### config.mk
export PLATFORM = asap7
export DESIGN_NAME = parking_gate_ctrl_flat
export DESIGN_NICKNAME = d
export VERILOG_FILES = /design/src/rtl/parking_gate_pkg.sv /design/src/rtl/parking_gate_if.sv /design/src/rtl/parking_occ_counter.sv /design/src/rtl/parking_gate_ctrl.sv /design/src/flat_wrapper.sv
export SDC_FILE = /design/constraint.sdc
export NUM_CORES = 1
export LEC_CHECK = 0
export CAP_MARGIN = 20
export CORE_MARGIN = 2
export CORE_UTILIZATION = 60
export CORNER = TC
export CTS_CLUSTER_DIAMETER = 30
export CTS_CLUSTER_SIZE = 12
export DETAILED_ROUTE_END_ITERATION = 12
export DONT_BUFFER_PORTS = 1
export GPL_ROUTABILITY_DRIVEN = 1
export GPL_TIMING_DRIVEN = 0
export PLACE_DENSITY_LB_ADDON = 0.2
export SLEW_MARGIN = 25
export SYNTH_ARGS = -nofsm -noshare
export SYNTH_HDL_FRONTEND = slang
export SYNTH_SLANG_ARGS = --single-unit
### constraint.sdc
# times in ps, capacitances in fF
create_clock -name clk -period 285 [get_ports clk]
set_clock_uncertainty 15 [all_clocks]
set_input_delay 14.25 -clock clk [delete_from_list [all_inputs] [get_ports clk]]
set_output_delay 14.25 -clock clk [all_outputs]
set_load 5 [all_outputs]
### src/rtl/parking_gate_pkg.sv
// parking_gate_pkg: shared types and defaults for the parking gate controller.
//   state_e    - lane FSM state encoding (2 bits)
//   DEF_*      - default parameter values
//   cnt_width  - bits needed to hold the values 0..n
package parking_gate_pkg;

  typedef enum logic [1:0] {
    IDLE     = 2'd0,
    WAIT_KEY = 2'd1,
    OPEN     = 2'd2,
    LOCKED   = 2'd3
  } state_e;

  localparam int DEF_PSWD_W       = 8;
  localparam int DEF_PSWD_VAL     = 253;
  localparam int DEF_MAX_TRIES    = 3;
  localparam int DEF_LOCK_CYCLES  = 64;
  localparam int DEF_OPEN_TIMEOUT = 32;
  localparam int DEF_CAPACITY     = 8;

  function automatic int cnt_width(input int n);
    return (n < 1) ? 1 : $clog2(n + 1);
  endfunction

endpackage

### src/rtl/parking_gate_if.sv
// parking_gate_if: lane signal bundle between sensors/keypad and the gate controller.
//   car, fr_sens, bk_sens, ex_sens, pswd, pswd_vld : sensor/keypad inputs to the controller
//   gate, locked, full, occ                       : controller outputs
//   alarm                                         : only when PARKING_GATE_ALARM_EN is defined
// Modports: master = lane side (drives sensors), slave = controller.
interface parking_gate_if
  import parking_gate_pkg::*;
#(
  parameter int PSWD_W   = DEF_PSWD_W,
  parameter int CAPACITY = DEF_CAPACITY
);
  localparam int OCC_W = cnt_width(CAPACITY);

  logic              car;
  logic              fr_sens;
  logic              bk_sens;
  logic              ex_sens;
  logic [PSWD_W-1:0] pswd;
  logic              pswd_vld;
  logic              gate;
  logic              locked;
  logic              full;
  logic [OCC_W-1:0]  occ;
`ifdef PARKING_GATE_ALARM_EN
  logic              alarm;

  modport master (output car, fr_sens, bk_sens, ex_sens, pswd, pswd_vld,
                  input  gate, locked, full, occ, alarm);
  modport slave  (input  car, fr_sens, bk_sens, ex_sens, pswd, pswd_vld,
                  output gate, locked, full, occ, alarm);
`else
  modport master (output car, fr_sens, bk_sens, ex_sens, pswd, pswd_vld,
                  input  gate, locked, full, occ);
  modport slave  (input  car, fr_sens, bk_sens, ex_sens, pswd, pswd_vld,
                  output gate, locked, full, occ);
`endif

endinterface

### src/rtl/parking_occ_counter.sv
// parking_occ_counter: saturating up/down lot occupancy counter.
//   clk, rst : clock, synchronous active-high reset
//   inc, dec : one car in / one car out this cycle (both together cancel)
//   occ      : registered occupancy, saturates at 0 and CAPACITY
//   full     : occ == CAPACITY, decoded from the register
module parking_occ_counter
  import parking_gate_pkg::*;
#(
  parameter  int CAPACITY = DEF_CAPACITY,
  localparam int OCC_W    = cnt_width(CAPACITY)
) (
  input  logic             clk,
  input  logic             rst,
  input  logic             inc,
  input  logic             dec,
  output logic [OCC_W-1:0] occ,
  output logic             full
);

  localparam logic [OCC_W-1:0] CAP_V = OCC_W'(CAPACITY);

  logic [OCC_W-1:0] occ_q;

  always_ff @(posedge clk) begin
    if (rst) begin
      occ_q <= '0;
    end else if (inc && !dec && (occ_q != CAP_V)) begin
      occ_q <= occ_q + 1'b1;
    end else if (dec && !inc && (occ_q != '0)) begin
      occ_q <= occ_q - 1'b1;
    end
  end

  assign occ  = occ_q;
  assign full = (occ_q == CAP_V);

endmodule

### src/rtl/parking_gate_ctrl.sv
// parking_gate_ctrl: single entry-lane barrier controller with keypad, lockout
// and lot occupancy tracking.
//   clk, rst : clock, synchronous active-high reset
//   bus      : parking_gate_if.slave (sensors/keypad in; gate, locked, full, occ out)
// Optional: define PARKING_GATE_ALARM_EN to add bus.alarm (high while locked,
// one-cycle pulse after each open timeout).
//
// state    | meaning
// IDLE     | barrier closed, waiting for a car at the front sensor
// WAIT_KEY | car present, waiting for the keypad value
// OPEN     | barrier open until back sensor or timeout
// LOCKED   | too many wrong keys, inputs ignored for LOCK_CYCLES clocks
module parking_gate_ctrl
  import parking_gate_pkg::*;
#(
  parameter int PSWD_W       = DEF_PSWD_W,
  parameter int PSWD_VAL     = DEF_PSWD_VAL,
  parameter int MAX_TRIES    = DEF_MAX_TRIES,
  parameter int LOCK_CYCLES  = DEF_LOCK_CYCLES,
  parameter int OPEN_TIMEOUT = DEF_OPEN_TIMEOUT,
  parameter int CAPACITY     = DEF_CAPACITY
) (
  input  logic           clk,
  input  logic           rst,
  parking_gate_if.slave  bus
);

  localparam int TRY_W = cnt_width(MAX_TRIES);
  localparam int TMR_W = cnt_width(OPEN_TIMEOUT);
  localparam int LCK_W = cnt_width(LOCK_CYCLES);
  localparam int OCC_W = cnt_width(CAPACITY);

  localparam logic [TRY_W-1:0] TRY_LAST = TRY_W'(MAX_TRIES - 1);
  localparam logic [TMR_W-1:0] TMR_LAST = TMR_W'(OPEN_TIMEOUT - 1);
  localparam logic [LCK_W-1:0] LCK_LAST = LCK_W'(LOCK_CYCLES - 1);
  localparam logic [PSWD_W-1:0] KEY    = PSWD_W'(PSWD_VAL);

  state_e           state_q;
  logic [TRY_W-1:0] tries_q;
  logic [TMR_W-1:0] tmr_q;
  logic [LCK_W-1:0] lck_q;
  logic             gate_q;
  logic             locked_q;

  logic             full;
  logic [OCC_W-1:0] occ;

  // Decoded events shared by the FSM and the optional alarm register.
  logic key_ok, key_bad_last, pass, tmo_hit, lck_done;

  assign key_ok       = (state_q == WAIT_KEY) && bus.car && bus.pswd_vld && (bus.pswd == KEY);
  assign key_bad_last = (state_q == WAIT_KEY) && bus.car && bus.pswd_vld && (bus.pswd != KEY)
                        && (tries_q == TRY_LAST);
  assign pass         = (state_q == OPEN) && bus.bk_sens;
  assign tmo_hit      = (state_q == OPEN) && !bus.bk_sens && (tmr_q == TMR_LAST);
  assign lck_done     = (state_q == LOCKED) && (lck_q == LCK_LAST);

  // gate/locked are written alongside every state change so they stay
  // registered copies of the state decode.
  always_ff @(posedge clk) begin
    if (rst) begin
      state_q  <= IDLE;
      tries_q  <= '0;
      tmr_q    <= '0;
      lck_q    <= '0;
      gate_q   <= 1'b0;
      locked_q <= 1'b0;
    end else begin
      unique case (state_q)
        IDLE: begin
          if (bus.car && bus.fr_sens && !full) state_q <= WAIT_KEY;
        end
        WAIT_KEY: begin
          if (!bus.car) begin
            state_q <= IDLE;
            tries_q <= '0;
          end else if (key_ok) begin
            state_q <= OPEN;
            gate_q  <= 1'b1;
            tries_q <= '0;
            tmr_q   <= '0;
          end else if (key_bad_last) begin
            state_q  <= LOCKED;
            locked_q <= 1'b1;
            tries_q  <= tries_q + 1'b1;
            lck_q    <= '0;
          end else if (bus.pswd_vld) begin
            tries_q <= tries_q + 1'b1;
          end
        end
        OPEN: begin
          if (pass || tmo_hit) begin
            state_q <= IDLE;
            gate_q  <= 1'b0;
          end else begin
            tmr_q <= tmr_q + 1'b1;
          end
        end
        LOCKED: begin
          if (lck_done) begin
            state_q  <= IDLE;
            locked_q <= 1'b0;
            tries_q  <= '0;
          end else begin
            lck_q <= lck_q + 1'b1;
          end
        end
        default: state_q <= IDLE;
      endcase
    end
  end

  // Reset dominates inside the counter, so a pass on the reset edge is dropped.
  parking_occ_counter #(.CAPACITY(CAPACITY)) u_occ (
    .clk  (clk),
    .rst  (rst),
    .inc  (pass),
    .dec  (bus.ex_sens),
    .occ  (occ),
    .full (full)
  );

  assign bus.gate   = gate_q;
  assign bus.locked = locked_q;
  assign bus.full   = full;
  assign bus.occ    = occ;

`ifdef PARKING_GATE_ALARM_EN
  logic alarm_q;

  // High for the whole lockout, plus one cycle after an abandoned opening.
  always_ff @(posedge clk) begin
    if (rst) alarm_q <= 1'b0;
    else     alarm_q <= key_bad_last || ((state_q == LOCKED) && !lck_done) || tmo_hit;
  end

  assign bus.alarm = alarm_q;
`endif

endmodule
### src/flat_wrapper.sv
// flat-port wrapper written by rule: the top's interface ports become plain ports
module parking_gate_ctrl_flat import parking_gate_pkg::*;
#(
  parameter int PSWD_W       = DEF_PSWD_W,
  parameter int PSWD_VAL     = DEF_PSWD_VAL,
  parameter int MAX_TRIES    = DEF_MAX_TRIES,
  parameter int LOCK_CYCLES  = DEF_LOCK_CYCLES,
  parameter int OPEN_TIMEOUT = DEF_OPEN_TIMEOUT,
  parameter int CAPACITY     = DEF_CAPACITY
)
  (clk, rst, bus_car, bus_fr_sens, bus_bk_sens, bus_ex_sens, bus_pswd, bus_pswd_vld, bus_gate, bus_locked, bus_full, bus_occ);
  parking_gate_if #(.PSWD_W(PSWD_W), .CAPACITY(CAPACITY)) bus_i ();
  input  logic clk;
  input  logic rst;
  input wire logic [$bits(bus_i.car)-1:0] bus_car;
  input wire logic [$bits(bus_i.fr_sens)-1:0] bus_fr_sens;
  input wire logic [$bits(bus_i.bk_sens)-1:0] bus_bk_sens;
  input wire logic [$bits(bus_i.ex_sens)-1:0] bus_ex_sens;
  input wire logic [$bits(bus_i.pswd)-1:0] bus_pswd;
  input wire logic [$bits(bus_i.pswd_vld)-1:0] bus_pswd_vld;
  output wire logic [$bits(bus_i.gate)-1:0] bus_gate;
  output wire logic [$bits(bus_i.locked)-1:0] bus_locked;
  output wire logic [$bits(bus_i.full)-1:0] bus_full;
  output wire logic [$bits(bus_i.occ)-1:0] bus_occ;
  assign bus_i.car = bus_car;
  assign bus_i.fr_sens = bus_fr_sens;
  assign bus_i.bk_sens = bus_bk_sens;
  assign bus_i.ex_sens = bus_ex_sens;
  assign bus_i.pswd = bus_pswd;
  assign bus_i.pswd_vld = bus_pswd_vld;
  assign bus_gate = bus_i.gate;
  assign bus_locked = bus_i.locked;
  assign bus_full = bus_i.full;
  assign bus_occ = bus_i.occ;
  parking_gate_ctrl #(.PSWD_W(PSWD_W), .PSWD_VAL(PSWD_VAL), .MAX_TRIES(MAX_TRIES), .LOCK_CYCLES(LOCK_CYCLES), .OPEN_TIMEOUT(OPEN_TIMEOUT), .CAPACITY(CAPACITY)) u_core (.clk(clk), .rst(rst), .bus(bus_i));
endmodule
Word level (Yosys, flattened, before mapping). Index checks and enable logic that the tools add are counted.

Register bits after elaboration: 23. Input port bits: 15. Output and inout port bits: 7. Logic and storage cells: 96.

$add $sub $neg: 5. Eq/ne operators: 21. Mux-type cells: 32. Reductions and logical operators: 31.

Operators with widths (number): $mux W7 (4); $mux W2 (10); $mux W6 (3); $logic_and A1 B1 Y1 (15); $pmux W7 S2 (1); $pmux W6 S2 (1); $reduce_and A4 Y1 (3); $ne A2 B2 Y1 const B (5); $reduce_and A5 Y1 (2); $eq A8 B8 Y1 const B (1); $mux W4 (2); $ne A2 B1 Y1 const B (4); $ne A8 B8 Y1 const B (1); $pmux W2 S4 (1); $add A7 B1 Y7 const B (1); $eq A7 B6 Y1 const B (1); $mux W1 (7); $add A6 B1 Y6 const B (1); $eq A2 B2 Y1 const B (3); $eq A6 B5 Y1 const B (1); $reduce_bool A2 Y1 (3); $ne A5 B3 Y1 const B (1); $add A4 B1 Y4 const B (1); $eq A4 B4 Y1 const B (1); other kinds (12) (16).

Longest topological paths before layout. Gate-level depths: netlist of run 1.

Depth in word-level cells: 9. Depth in mapped cells: 7.

By module. A second synthesis of run 1 with hierarchy kept.

Cell total of the unflattened synthesis: 175. Area, all modules: 21.608 µm².

Modules (own cells, without submodules): parking_gate_ctrl (times used 1, cells an instance 135, area an instance 16.636 µm², seq. area each 5.540 µm²); parking_occ_counter (times used 1, cells an instance 40, area an instance 4.972 µm², seq. area each 1.166 µm²).

Least setup slack after synthesis of run 1. No wires, ideal clock.

Path kind: register -> register. Start point: register u_core.tmr_q[1]. End point: register u_core.tmr_q[2]. Library setup time: 21.6 ps. Arrival time: 229.9 ps. Required time: 248.4 ps. Setup slack: 18.5 ps. Cell stages (with the launch flop): 6. Buffers on the path: 0. Period minus slack after synthesis: 266.5 ps. Path through: DFFHQNx1 -> OR5x1 -> OR2x2 -> AO32x1 -> AO21x1 -> AOI21x1.

Cells in the longest elaborated chain, start to end: 5.

RTL lines: start, declared (RTL line parking_gate_ctrl.sv:40) `logic [TMR_W-1:0] tmr_q;`; start signal, assigned (RTL line parking_gate_ctrl.sv:96) `tmr_q <= tmr_q + 1'b1;`; parallel branches: the longest is 5 deep, another holds $add A6 B1 Y6.

Several ways; the timed one is not identified. The select of a mux whose other input is x is not followed. A chain may end at the register's enable or synchronous reset.

Worst setup path in the final report of run 1.
Start point: register u_core.u_occ.occ_q[0] (netlist: u_core.u_occ.occ[0]). End point: register u_core.u_occ.occ_q[2] (netlist: u_core.u_occ.occ[2]).

Cells in the longest elaborated chain, start to end: 3.

RTL lines: start, declared (RTL line parking_occ_counter.sv:22) `logic [OCC_W-1:0] occ_q;`; start signal, assigned (RTL line parking_occ_counter.sv:28) `occ_q <= occ_q + 1'b1;`; start signal, assigned (RTL line parking_occ_counter.sv:30) `occ_q <= occ_q - 1'b1;`; $sub A4 B1 Y4 (tied with other cells) (RTL line parking_occ_counter.sv:30); $mux W4 (tied with other cells) (RTL line parking_occ_counter.sv:29) `end else if (dec && !inc && (occ_q != '0)) begin`; $mux W4 or $reduce_bool A2 Y1 (tied branches).

Several ways; a longest one is shown, not always the timed one. The select of a mux whose other input is x is not followed.

==> summary.md, run 1 <==
| Metric | Value |
|---|---|
| Status | `completed` |
| Max Buffers Root-to-Sink | `2` |
| Global route overflow | `0` |
| CTS tree | `built` |
| Multi-input gate area | `about 12 um2` |
| CTS root buffer | `BUFx2` |
| IO buf count | `0` |
| Register area share after synthesis | `a little under a third` |
| Top sig layer | `M5` |
| Gate power share | `38.7%` |
| Design Area, Final | `around 24 um2` |
| Most common cell in the netlist | `INVx1` |
| CORE AREA | `approximately 33 um2` |
| Crit path time final | `about 280 ps` |
| Area growth syn-to-layout | `13.40%` |
| Top cell by count, worst path | `BUFx2` |
| Post-DP HPWL | `317.9 um` |
| Seq pwr share | `a little over two fifths` |
| Critical Path Slowest Stage Cell | `DFFHQNx1` |
| Final period util | `a little over nine tenths` |
| Worst-skew pair later-pin latency | `49 ps` |
| Detail-routed via count per cell | `between 6 and 7` |
| Worst setup startpoint | `u_core.u_occ.occ[0]` |
| Post-Syn Nets | `approximately 190` |
| Worst hold slack | `~1.9 ps` |
| Max-Cap Viols | `0` |
| Die span in y | `slightly below 10 um` |
| Antenna cells | `0` |
| Vias | `about 1.6k` |
| Sw power | `about 82 uW` |
| Async SR Flop Fraction | `0%` |
| Max-slew violations | `0` |
| M2 WL | `142 um` |
| Synth warn | `1` |
| Die Span X | `about 9.9 um` |
| RSZ-0062 raised after global routing | `no` |
| Final hold viol count | `0` |
| #FFs+latches synth | `23` |
| Num CTS Buffers | `3` |
| Peak supply drop | `9116 uV` |
| Pre-Repair DR Iteration Count | `3` |
| Vias in the first global route | `approximately 1.5k` |
| Cell internal pwr | `between 150 and 200 uW` |
| Worst path max stage delay | `56 ps` |
| Post-layout nets | `approximately 210` |
| Routed WL | `about 410 um` |
| M3 routed WL | `195 um` |
| Netlist cell types | `33` |
| Crit path DAT | `303 ps` |
| Fmax | `between 3000 and 4000 MHz` |
| Pwr dens | `10280 mW/mm2` |
| Starting DRT DRC Count | `23` |
| Final ANT Viol Nets | `0` |
| Cell Area, Synth | `between 20 and 25 um2` |
| Setup Viol. Count Final | `0` |
| Yosys top cell area share | `a little under a third` |
| First-pass GRT wire length | `660 um` |
| Wire per inst | `1.735 um` |
| GP Congestion | `approximately 0.51` |
| # fillers | `164` |
| Critical path endpoint category | `register` |
| Share of layout cells above drive strength 1 | `between 30 and 40%` |
| Clock sink count | `23` |
| CP Cell Sequence | `BUFx2 > INVx2 > OA33x2 > AO22x1 > OR3x1 > OAI21x1 > BUFx2` |
| CP Launch Type | `register` |
| Gate Count Post-Synth | `between 150 and 200` |
| TNS Setup | `0 ps` |
| Worst hold path class | `in2reg` |
| Total GRT Usage | `4.960%` |
| Die area | `98.31 um2` |
| Leakage dissipation | `21.91 nW` |
| Switching share of power | `between 30% and 40%` |
| M4 routed WL | `between 60 and 70 um` |
| Largest net degree at the start of global routing | `13` |
| Clock share of power | `17.8%` |
| Syn_area_per_cell | `roughly 0.12 um2` |
| Sequential cell area | `about 6.7 um2` |
| DRC violations left | `0` |
| Area leader, netlist | `DFFHQNx1` |
| Non-Filler Instances | `~240` |
| Initial Util | `a little under two thirds` |
| R2R Path Start | `u_core.u_occ.occ[0]` |
| Synth top area cells | `DFFHQNx1 (32%), NAND2x1 (5.8%), OR3x1 (5.4%)` |
| H-Tree Depth | `1` |
| Hold_sp | `bus_ex_sens` |
| Synth cell count leaders | `INVx1 (24), DFFHQNx1 (23), NAND2x1 (14)` |
| Row cnt | `21` |
| I/O pin count | `22` |
| CP required | `312 ps` |
| Dpl cells | `between 200 and 250` |
| Setup WS post-layout | `9.476 ps` |
| Post-DP Area | `around 22 um2` |
| Critical Path Fanout Max | `8` |
| Worst slew pin tran | `roughly 78 ps` |
| Rel. slew slack | `75.74%` |
| Place WS | `roughly 7.6 ps` |
| CTS clock-pin slew for the worst setup and hold paths | `just under 40 ps` |
| Crit Path Class | `reg2reg` |
| Predominant post-synthesis flop cell | `DFFHQNx1` |
==> per-layer routing <==
metal	global-route usage, %	vias up
M7	0	-
M6	0	0
M5	1.501	0
M4	2.910	15
M3	9.516	113
M2	10.35	820
M1	-	664
==> worst max-delay path: cells and delay by family, from the launching register on <==
family / cells / cell delay, ps
and+or+nand+nor: 1 / 35
buffers and inverters: 3 / 76
DFF: 1 / 56
AOI/OAI and AO/OA: 3 / 86
==> registers in the layout (all words and copies together), names as in the netlist <==
name / count
u_core.state_q: 2
u_core.tries_q: 2
u_core.bus.locked: 1
u_core.tmr_q: 6
u_core.u_occ.occ: 4
u_core.bus.gate: 1
u_core.lck_q: 7
==> layout by cell type (no fill, tap or decap), types with 3 or more instances in the layout <==
cell       n
OA21x2     7
BUFx3      7
OR3x1     13
AOI21x1    9
INVx2      3
AND3x1    12
DFFHQNx1  21
BUFx2     20
OR4x1      6
INVx1     24
OA211x2    3
OAI21x1    4
AND2x2     7
AND4x1     6
AO21x1     9
NOR2x1     6
NAND2x1   14
==> cell type report <==
cell class              instances  area share, %
multi-input cells             118          52.11
plain buffers                   8          2.878
inverters                      27          5.144
flip-flops and latches         23          28.29
repair buffers                 16          5.205
well taps                      42          5.144
clock buffers                   4          1.225
==> what timing repair did <==
action | CTS | global route
hold buffers | 10 | 1
setup buffers | 0 | 5
hold endpoints to repair | 22 | 1
resized for setup | 0 | 3
endpoints found under the setup margin | 0 | 5
==> cell families after synthesis <==
logic type	after synthesis	synth area share, %
AND/OR/NAND/NOR	74	33.33
AO/OA/AOI/OAI	43	25.00
buffers and inverters	35	8.958
flip-flops	23	31.94
XOR/XNOR	1	0.7639
==> power by group through the flow <==
stage / Sequential, mW / Combinational [mW] / Clock (mW)
floorplan: 0.111 / 0.0804 / 0
global placement: 0.111 / 0.0855 / 0
detailed placement: 0.111 / 0.0874 / 0
global route: 0.107 / 0.0988 / 0.0466
finish: 0.106 / 0.0947 / 0.0436
CTS: 0.106 / 0.0941 / 0.0436
==> path summary, 6_finish.rpt <==
kind                                            end  slack (ps)  cells past startpoint
worst max-delay path            u_core.u_occ.occ[2]           9                      7
worst min-delay path            u_core.u_occ.occ[1]           2                      4
worst max register to register  u_core.u_occ.occ[2]           9                      7
worst min register to register      u_core.lck_q[4]          41                      1
==> per-stage QoR <==
step	util, %	power (mW)
3_5_place_dp	67.20	0.1985
2_1_floorplan	-	0.1913
5_1_grt	72.00	0.2520
3_3_place_gp	67.20	0.1965
6_report	72.00	0.2447
4_1_cts	70.28	0.2442
(Power assumes the default switching activity.)
==> run 2, diff against run 1 <==
- CTS_BUF_LIST: unset -> BUFx8_ASAP7_75t_R
==> run 2 against run 1 <==
  * Worst hold slack got worse by 0.56 ps
  * Combinational power decreased by 3.6%
  * Highest routed layer unchanged
  * Largest power group unchanged
  * Global-route usage about the same
  * Final area decreased by 2.1%
  * Flip-flop and latch count unchanged
==> summary.md, run 2 (synthesis results as in run 1) <==
| Metric | Value |
|---|---|
| Status | `completed` |
| Final ANT Viol Nets | `0` |
| Wire per inst | `roughly 1.8 um` |
| Clock sink count | `23` |
| H-Tree Depth | `1` |
| M4 routed WL | `55 um` |
| Sequential cell area | `between 6 and 7 um2` |
| CTS clock-pin slew for the worst setup and hold paths | `between 15 and 20 ps` |
| Antenna cells | `0` |
| Setup Viol. Count Final | `0` |
| Die Span X | `between 9 and 10 um` |
| CP Cell Sequence | `OR5x2 > OA31x2 > AO31x2 > AO21x1 > AOI21x1` |
| M2 WL | `about 140 um` |
| TNS Setup | `0 ps` |
| Pre-Repair DR Iteration Count | `3` |
| CORE AREA | `about 33 um2` |
| Multi-input gate area | `about 12 um2` |
| Initial Util | `between 60% and 70%` |
| Post-layout nets | `203` |
| Critical Path Fanout Max | `7` |
| Starting DRT DRC Count | `25` |
| Non-Filler Instances | `about 230` |
| Die span in y | `between 9 and 10 um` |
| Max-slew violations | `0` |
| Detail-routed via count per cell | `6.983` |
| Final hold viol count | `0` |
| Final period util | `a little over nine tenths` |
| M2 usage | `a little over 10%` |
| M3 GRT Util | `around a tenth` |
| # fillers | `around 170` |
| Fmax | `3623 MHz` |
| Crit Path Class | `reg2reg` |
| RSZ-0062 raised after global routing | `no` |
| Max-Cap Viols | `0` |
| Dpl cells | `roughly 220` |
| Worst slew pin tran | `a little under 80 ps` |
| Rel. slew slack | `roughly 76%` |
| Crit path DAT | `a little under 300 ps` |
| Share of layout cells above drive strength 1 | `about a quarter` |
| Global route overflow | `0` |
| Max Buffers Root-to-Sink | `2` |
| Post-DP HPWL | `between 300 and 400 um` |
| First-pass GRT wire length | `approximately 650 um` |
| Critical Path Slowest Stage Cell | `DFFHQNx1` |
| Routed WL | `approximately 400 um` |
| M3 routed WL | `191 um` |
| Peak supply drop | `about 9500 uV` |
| Most frequent cells in the layout | `INVx1 (25), DFFHQNx1 (23), NAND2x1 (14), OR3x1 (13), AND3x1 (12)` |
| Leading cell type in the layout, fill and taps excluded | `INVx1` |
| Total GRT Usage | `4.967%` |
| Worst path max stage delay | `68 ps` |
| IO buf count | `0` |
| Crit path time final | `approximately 280 ps` |
| Area growth syn-to-layout | `11.04%` |
| CP Launch Type | `register` |
| Pwr dens | `about 11000 mW/mm2` |
| GRT busiest layer | `M2` |
| Critical path endpoint category | `register` |
| CP required | `303 ps` |
| Worst-skew pair later-pin latency | `~46 ps` |
| CTS root buffer | `BUFx8` |
| Largest net degree at the start of global routing | `13` |
| Worst hold path class | `in2reg` |
| Reg with most FFs | `u_core.lck_q` |
| GP Congestion | `0.5130` |
| Vias | `around 1.6k` |
| CTS tree | `built` |
| Die area | `slightly below 100 um2` |
| Leakage dissipation | `20.91 nW` |
| Grt M4 use | `approximately 3.4%` |
| Row cnt | `21` |
| Max reg flops | `7` |
| DRC violations left | `0` |
| Vias in the first global route | `roughly 1.5k` |
| I/O pin count | `22` |
| Num CTS Buffers | `3` |
==> run 2: cell types whose count changed in the layout (fill, tap and decap cells not counted), sizes merged <==
cell and change:
BUF -10, INV +1
==> run 2: per-layer routing <==
metal	part of all wire (%)	vias to the layer above
M2	36	854
M4	14	13
M1	-	646
M7	0	-
M3	48	86
M6	0	0
M5	2.7	0
==> run 2: final cells by class <==
type	instances	share of cell area [%]
Clock buffer	3	2.251
Inverter	27	5.253
Tap cell	42	5.253
Buffer	8	2.814
Clock inverter	1	0.1876
Multi-Input combinational cell	118	53.22
Timing Repair Buffer	7	2.251
Sequential cell	23	28.77
==> run 2: final timing paths <==
check / from / cells past startpoint / end / slack (ps)
worst min-delay path: bus_car / 3 / u_core.state_q[0] / 1
worst max-delay path: u_core.lck_q[0] / 5 / u_core.lck_q[1] / 9
worst min register to register: u_core.lck_q[4] / 1 / u_core.lck_q[4] / 42
worst max register to register: u_core.lck_q[0] / 5 / u_core.lck_q[1] / 9
==> run 2: metrics by stage <==
step / instance area (um2) / hold slack [ps] / util [%] / power (mW) / worst slack, ps
6_report: 23.31 / 1.352 / 70.50 / 0.2662 / 8.982
5_1_grt: 23.31 / 1.048 / 70.50 / 0.2739 / 0.1207
4_1_cts: 23.23 / 1.237 / 70.24 / 0.2665 / 9.693
3_5_place_dp: 22.22 / -1.399 / 67.20 / 0.1985 / 7.560
3_3_place_gp: 22.22 / -1.941 / 67.20 / 0.1965 / 8.772
2_1_floorplan: 21.00 / -2.644 / - / 0.1913 / 18.48
==> run 2: timing repair <==
| action | CTS | global route |
|---|---|---|
| hold endpoints to repair | 21 | 0 |
| setup endpoints to repair | 0 | 1 |
| hold buffers | 6 | 0 |
| gates resized for setup | 0 | 0 |
| setup buffers | 0 | 1 |
==> run 2: power by group <==
part           switching, mW  total (mW)  internal (mW)  leakage, nW
logic                 0.0502      0.0913         0.0411         15.1
clock network         0.0307      0.0673         0.0366        0.742
registers            0.00143       0.108          0.106         5.05
total                 0.0823       0.266          0.184         20.9
==> run 2: worst max-delay path, delay by kind of cell, from the launching register on <==
kind	cells	cell delay (ps)
compound gates	4	112
flops	1	68
simple gates	1	67
==> run 3, diff against run 2 <==
- CORE_UTILIZATION: 60 -> 30
==> run 3 against run 2 <==
  * Sequential power hardly changed
  * Worst hold slack worse by 1.2 ps
  * Die area is 56% higher
  * Critical path depth stayed put
  * First-iteration DRC count is 56% higher
  * Largest cell class unchanged
  * Flip-flop and latch count stayed put
  * Via count is 3.6% lower
  * Critical endpoint is now u_core.tmr_q[2]
==> summary.md, run 3 (synthesis results as in run 1) <==
| Metric | Value |
|---|---|
| Pwr dens | `about 11000 mW/mm2` |
| Detail-routed via count per cell | `between 6 and 7` |
| Crit path time final | `between 200 and 300 ps` |
| Worst hold slack | `0.1276 ps` |
| TNS Setup | `0 ps` |
| Num CTS Buffers | `3` |
| Setup bufs post-CTS | `0` |
| Place WS | `4.050 ps` |
| CORE AREA | `about 67 um2` |
| Largest net degree at the start of global routing | `13` |
| Critical Path Fanout Max | `7` |
| Pre-Repair DR Iteration Count | `4` |
| Row cnt | `30` |
| Most frequent cells in the layout | `INVx1 (25), DFFHQNx1 (22), NAND2x1 (14), OR3x1 (13), AND3x1 (12)` |
| CP Launch Type | `register` |
| DRC violations left | `0` |
| Status | `completed` |
| GP Congestion | `0.5446` |
| H-Tree Depth | `1` |
| Post-layout nets | `between 200 and 250` |
| Dpl cells | `236` |
| Post-DP Area | `between 20 and 25 um2` |
| # fillers | `between 300 and 400` |
| Max-Cap Viols | `0` |
| Max-slew violations | `0` |
| Tot Pwr | `approximately 260 uW` |
| Die Span X | `12.37 um` |
| CTS root buffer | `BUFx8` |
| Global route overflow | `0` |
| Gate power share | `roughly 34%` |
| Worst r2r dst | `u_core.tmr_q[2]` |
| Final period util | `97.54%` |
| Worst hold path class | `in2reg` |
| Cell internal pwr | `approximately 180 uW` |
| Initial Util | `31.37%` |
| Worst-skew pair later-pin latency | `46 ps` |
| CP required | `304 ps` |
| Antenna cells | `0` |
| Starting DRT DRC Count | `39` |
| First-pass GRT wire length | `between 600 and 700 um` |
| Die span in y | `between 10 and 15 um` |
| Fmax | `3597 MHz` |
| I/O pin count | `22` |
| Clock sink count | `23` |
| Worst path max stage delay | `between 70 and 80 ps` |
| Crit path DAT | `around 300 ps` |
| Leakage dissipation | `around 21 nW` |
| Worst slew pin tran | `a little under 80 ps` |
| Total GRT Usage | `about 3.5%` |
| Routed WL | `427 um` |
| Max Buffers Root-to-Sink | `2` |
| Rel. slew slack | `about three quarters` |
| Sw power | `roughly 80 uW` |
| Share of layout cells above drive strength 1 | `between 20% and 30%` |
| Die area | `~150 um2` |
| Switching share of power | `a little under a third` |
| Critical path endpoint category | `register` |
| Leading cell type in the layout, fill and taps excluded | `INVx1` |
| Vias | `1542` |
| R2r setup slk | `between 7 and 8 ps` |
| Critical Path Slowest Stage Cell | `DFFHQNx2` |
| Reg with most FFs | `u_core.lck_q` |
| RSZ-0062 raised after global routing | `no` |
| Crit Path Class | `reg2reg` |
| Final ANT Viol Nets | `0` |
| Setup Viol. Count Final | `0` |
| Final Util | `a little over a third` |
| Setup WS post-layout | `around 7 ps` |
| Wire per inst | `between 1.5 and 2 um` |
| Worst setup startpoint | `u_core.tmr_q[1]` |
| Peak supply drop | `about 2500 uV` |
| Max reg flops | `7` |
| IO buf count | `0` |
| Design Area, Final | `roughly 24 um2` |
| R2R Path Start | `u_core.tmr_q[1]` |
| Area growth syn-to-layout | `13.20%` |
| CTS clock-pin slew for the worst setup and hold paths | `about 17 ps` |
| Non-Filler Instances | `roughly 250` |
| Seq pwr share | `between 40% and 50%` |
| CTS tree | `built` |
| Clock share of power | `25.3%` |
| Worst setup endpoint | `u_core.tmr_q[2]` |
| Vias in the first global route | `between 1k and 1.5k` |
| Final hold viol count | `0` |
| CP Cell Sequence | `OR5x1 > OR2x2 > AO32x1 > AO21x1 > AOI21x1` |
| Worst R2R Path Depth | `5` |
| Post-DP HPWL | `approximately 330 um` |
run 3: cell types whose count changed in the layout (fill, tap and decap cells not counted), sizes merged:
cell  change
BUF       -1
run 3: power by group through the flow:
stage	registers [mW]	logic [mW]	clock network, mW
floorplan	0.111	0.0804	0
global placement	0.111	0.0861	0
detailed placement	0.111	0.0866	0
CTS	0.108	0.0906	0.0685
global route	0.107	0.0946	0.0713
finish	0.107	0.0905	0.0669
run 3: timing repair:
action                                  4_1_cts  5_1_grt
resized for setup                             0        1
hold buffers                                  6        0
endpoints found under the hold margin        16        0
endpoints found under the setup margin        0        1
run 3: layout make-up:
cell class	count	area, um2	area share [%]
timing repair buffer	6	0.4374	1.840
sequential	23	6.721	28.28
multi-input combinational	118	12.41	52.21
buffer	8	0.6561	2.761
clock inverter	1	0.04374	0.1840
clock buffer	3	0.5249	2.209
inverter	27	1.225	5.153
tap	60	1.750	7.362
run 3: critical path, delay by kind of cell, from the launching register on:
| kind | cells | cell delay [ps] |
|---|---|---|
| compound gates | 3 | 86 |
| flops | 1 | 76 |
| simple gates | 2 | 88 |
run 3: worst min path at each step:
stage	start	to	slack, ps	depth (start not counted)
after floorplan	rst	u_core.lck_q[4]	-3	1
after global placement	rst	u_core.lck_q[4]	-1	1
after detailed placement	rst	u_core.lck_q[4]	-0.9	1
after CTS	bus_car	u_core.tries_q[0]	0.9	4
after global routing	bus_car	u_core.tries_q[0]	1	4
final	bus_car	u_core.tries_q[0]	0.1	4
run 3: per-layer routing:
| layer | track usage [%] | wire (um) | vias up |
|---|---|---|---|
| M1 | - | - | 644 |
| M2 | 7.480 | 161 | 801 |
| M3 | 6.013 | 186 | 88 |
| M4 | 2.381 | 65 | 9 |
| M5 | 1.287 | 13 | 0 |
| M6 | 0 | 0 | 0 |
| M7 | 0 | 0 | - |
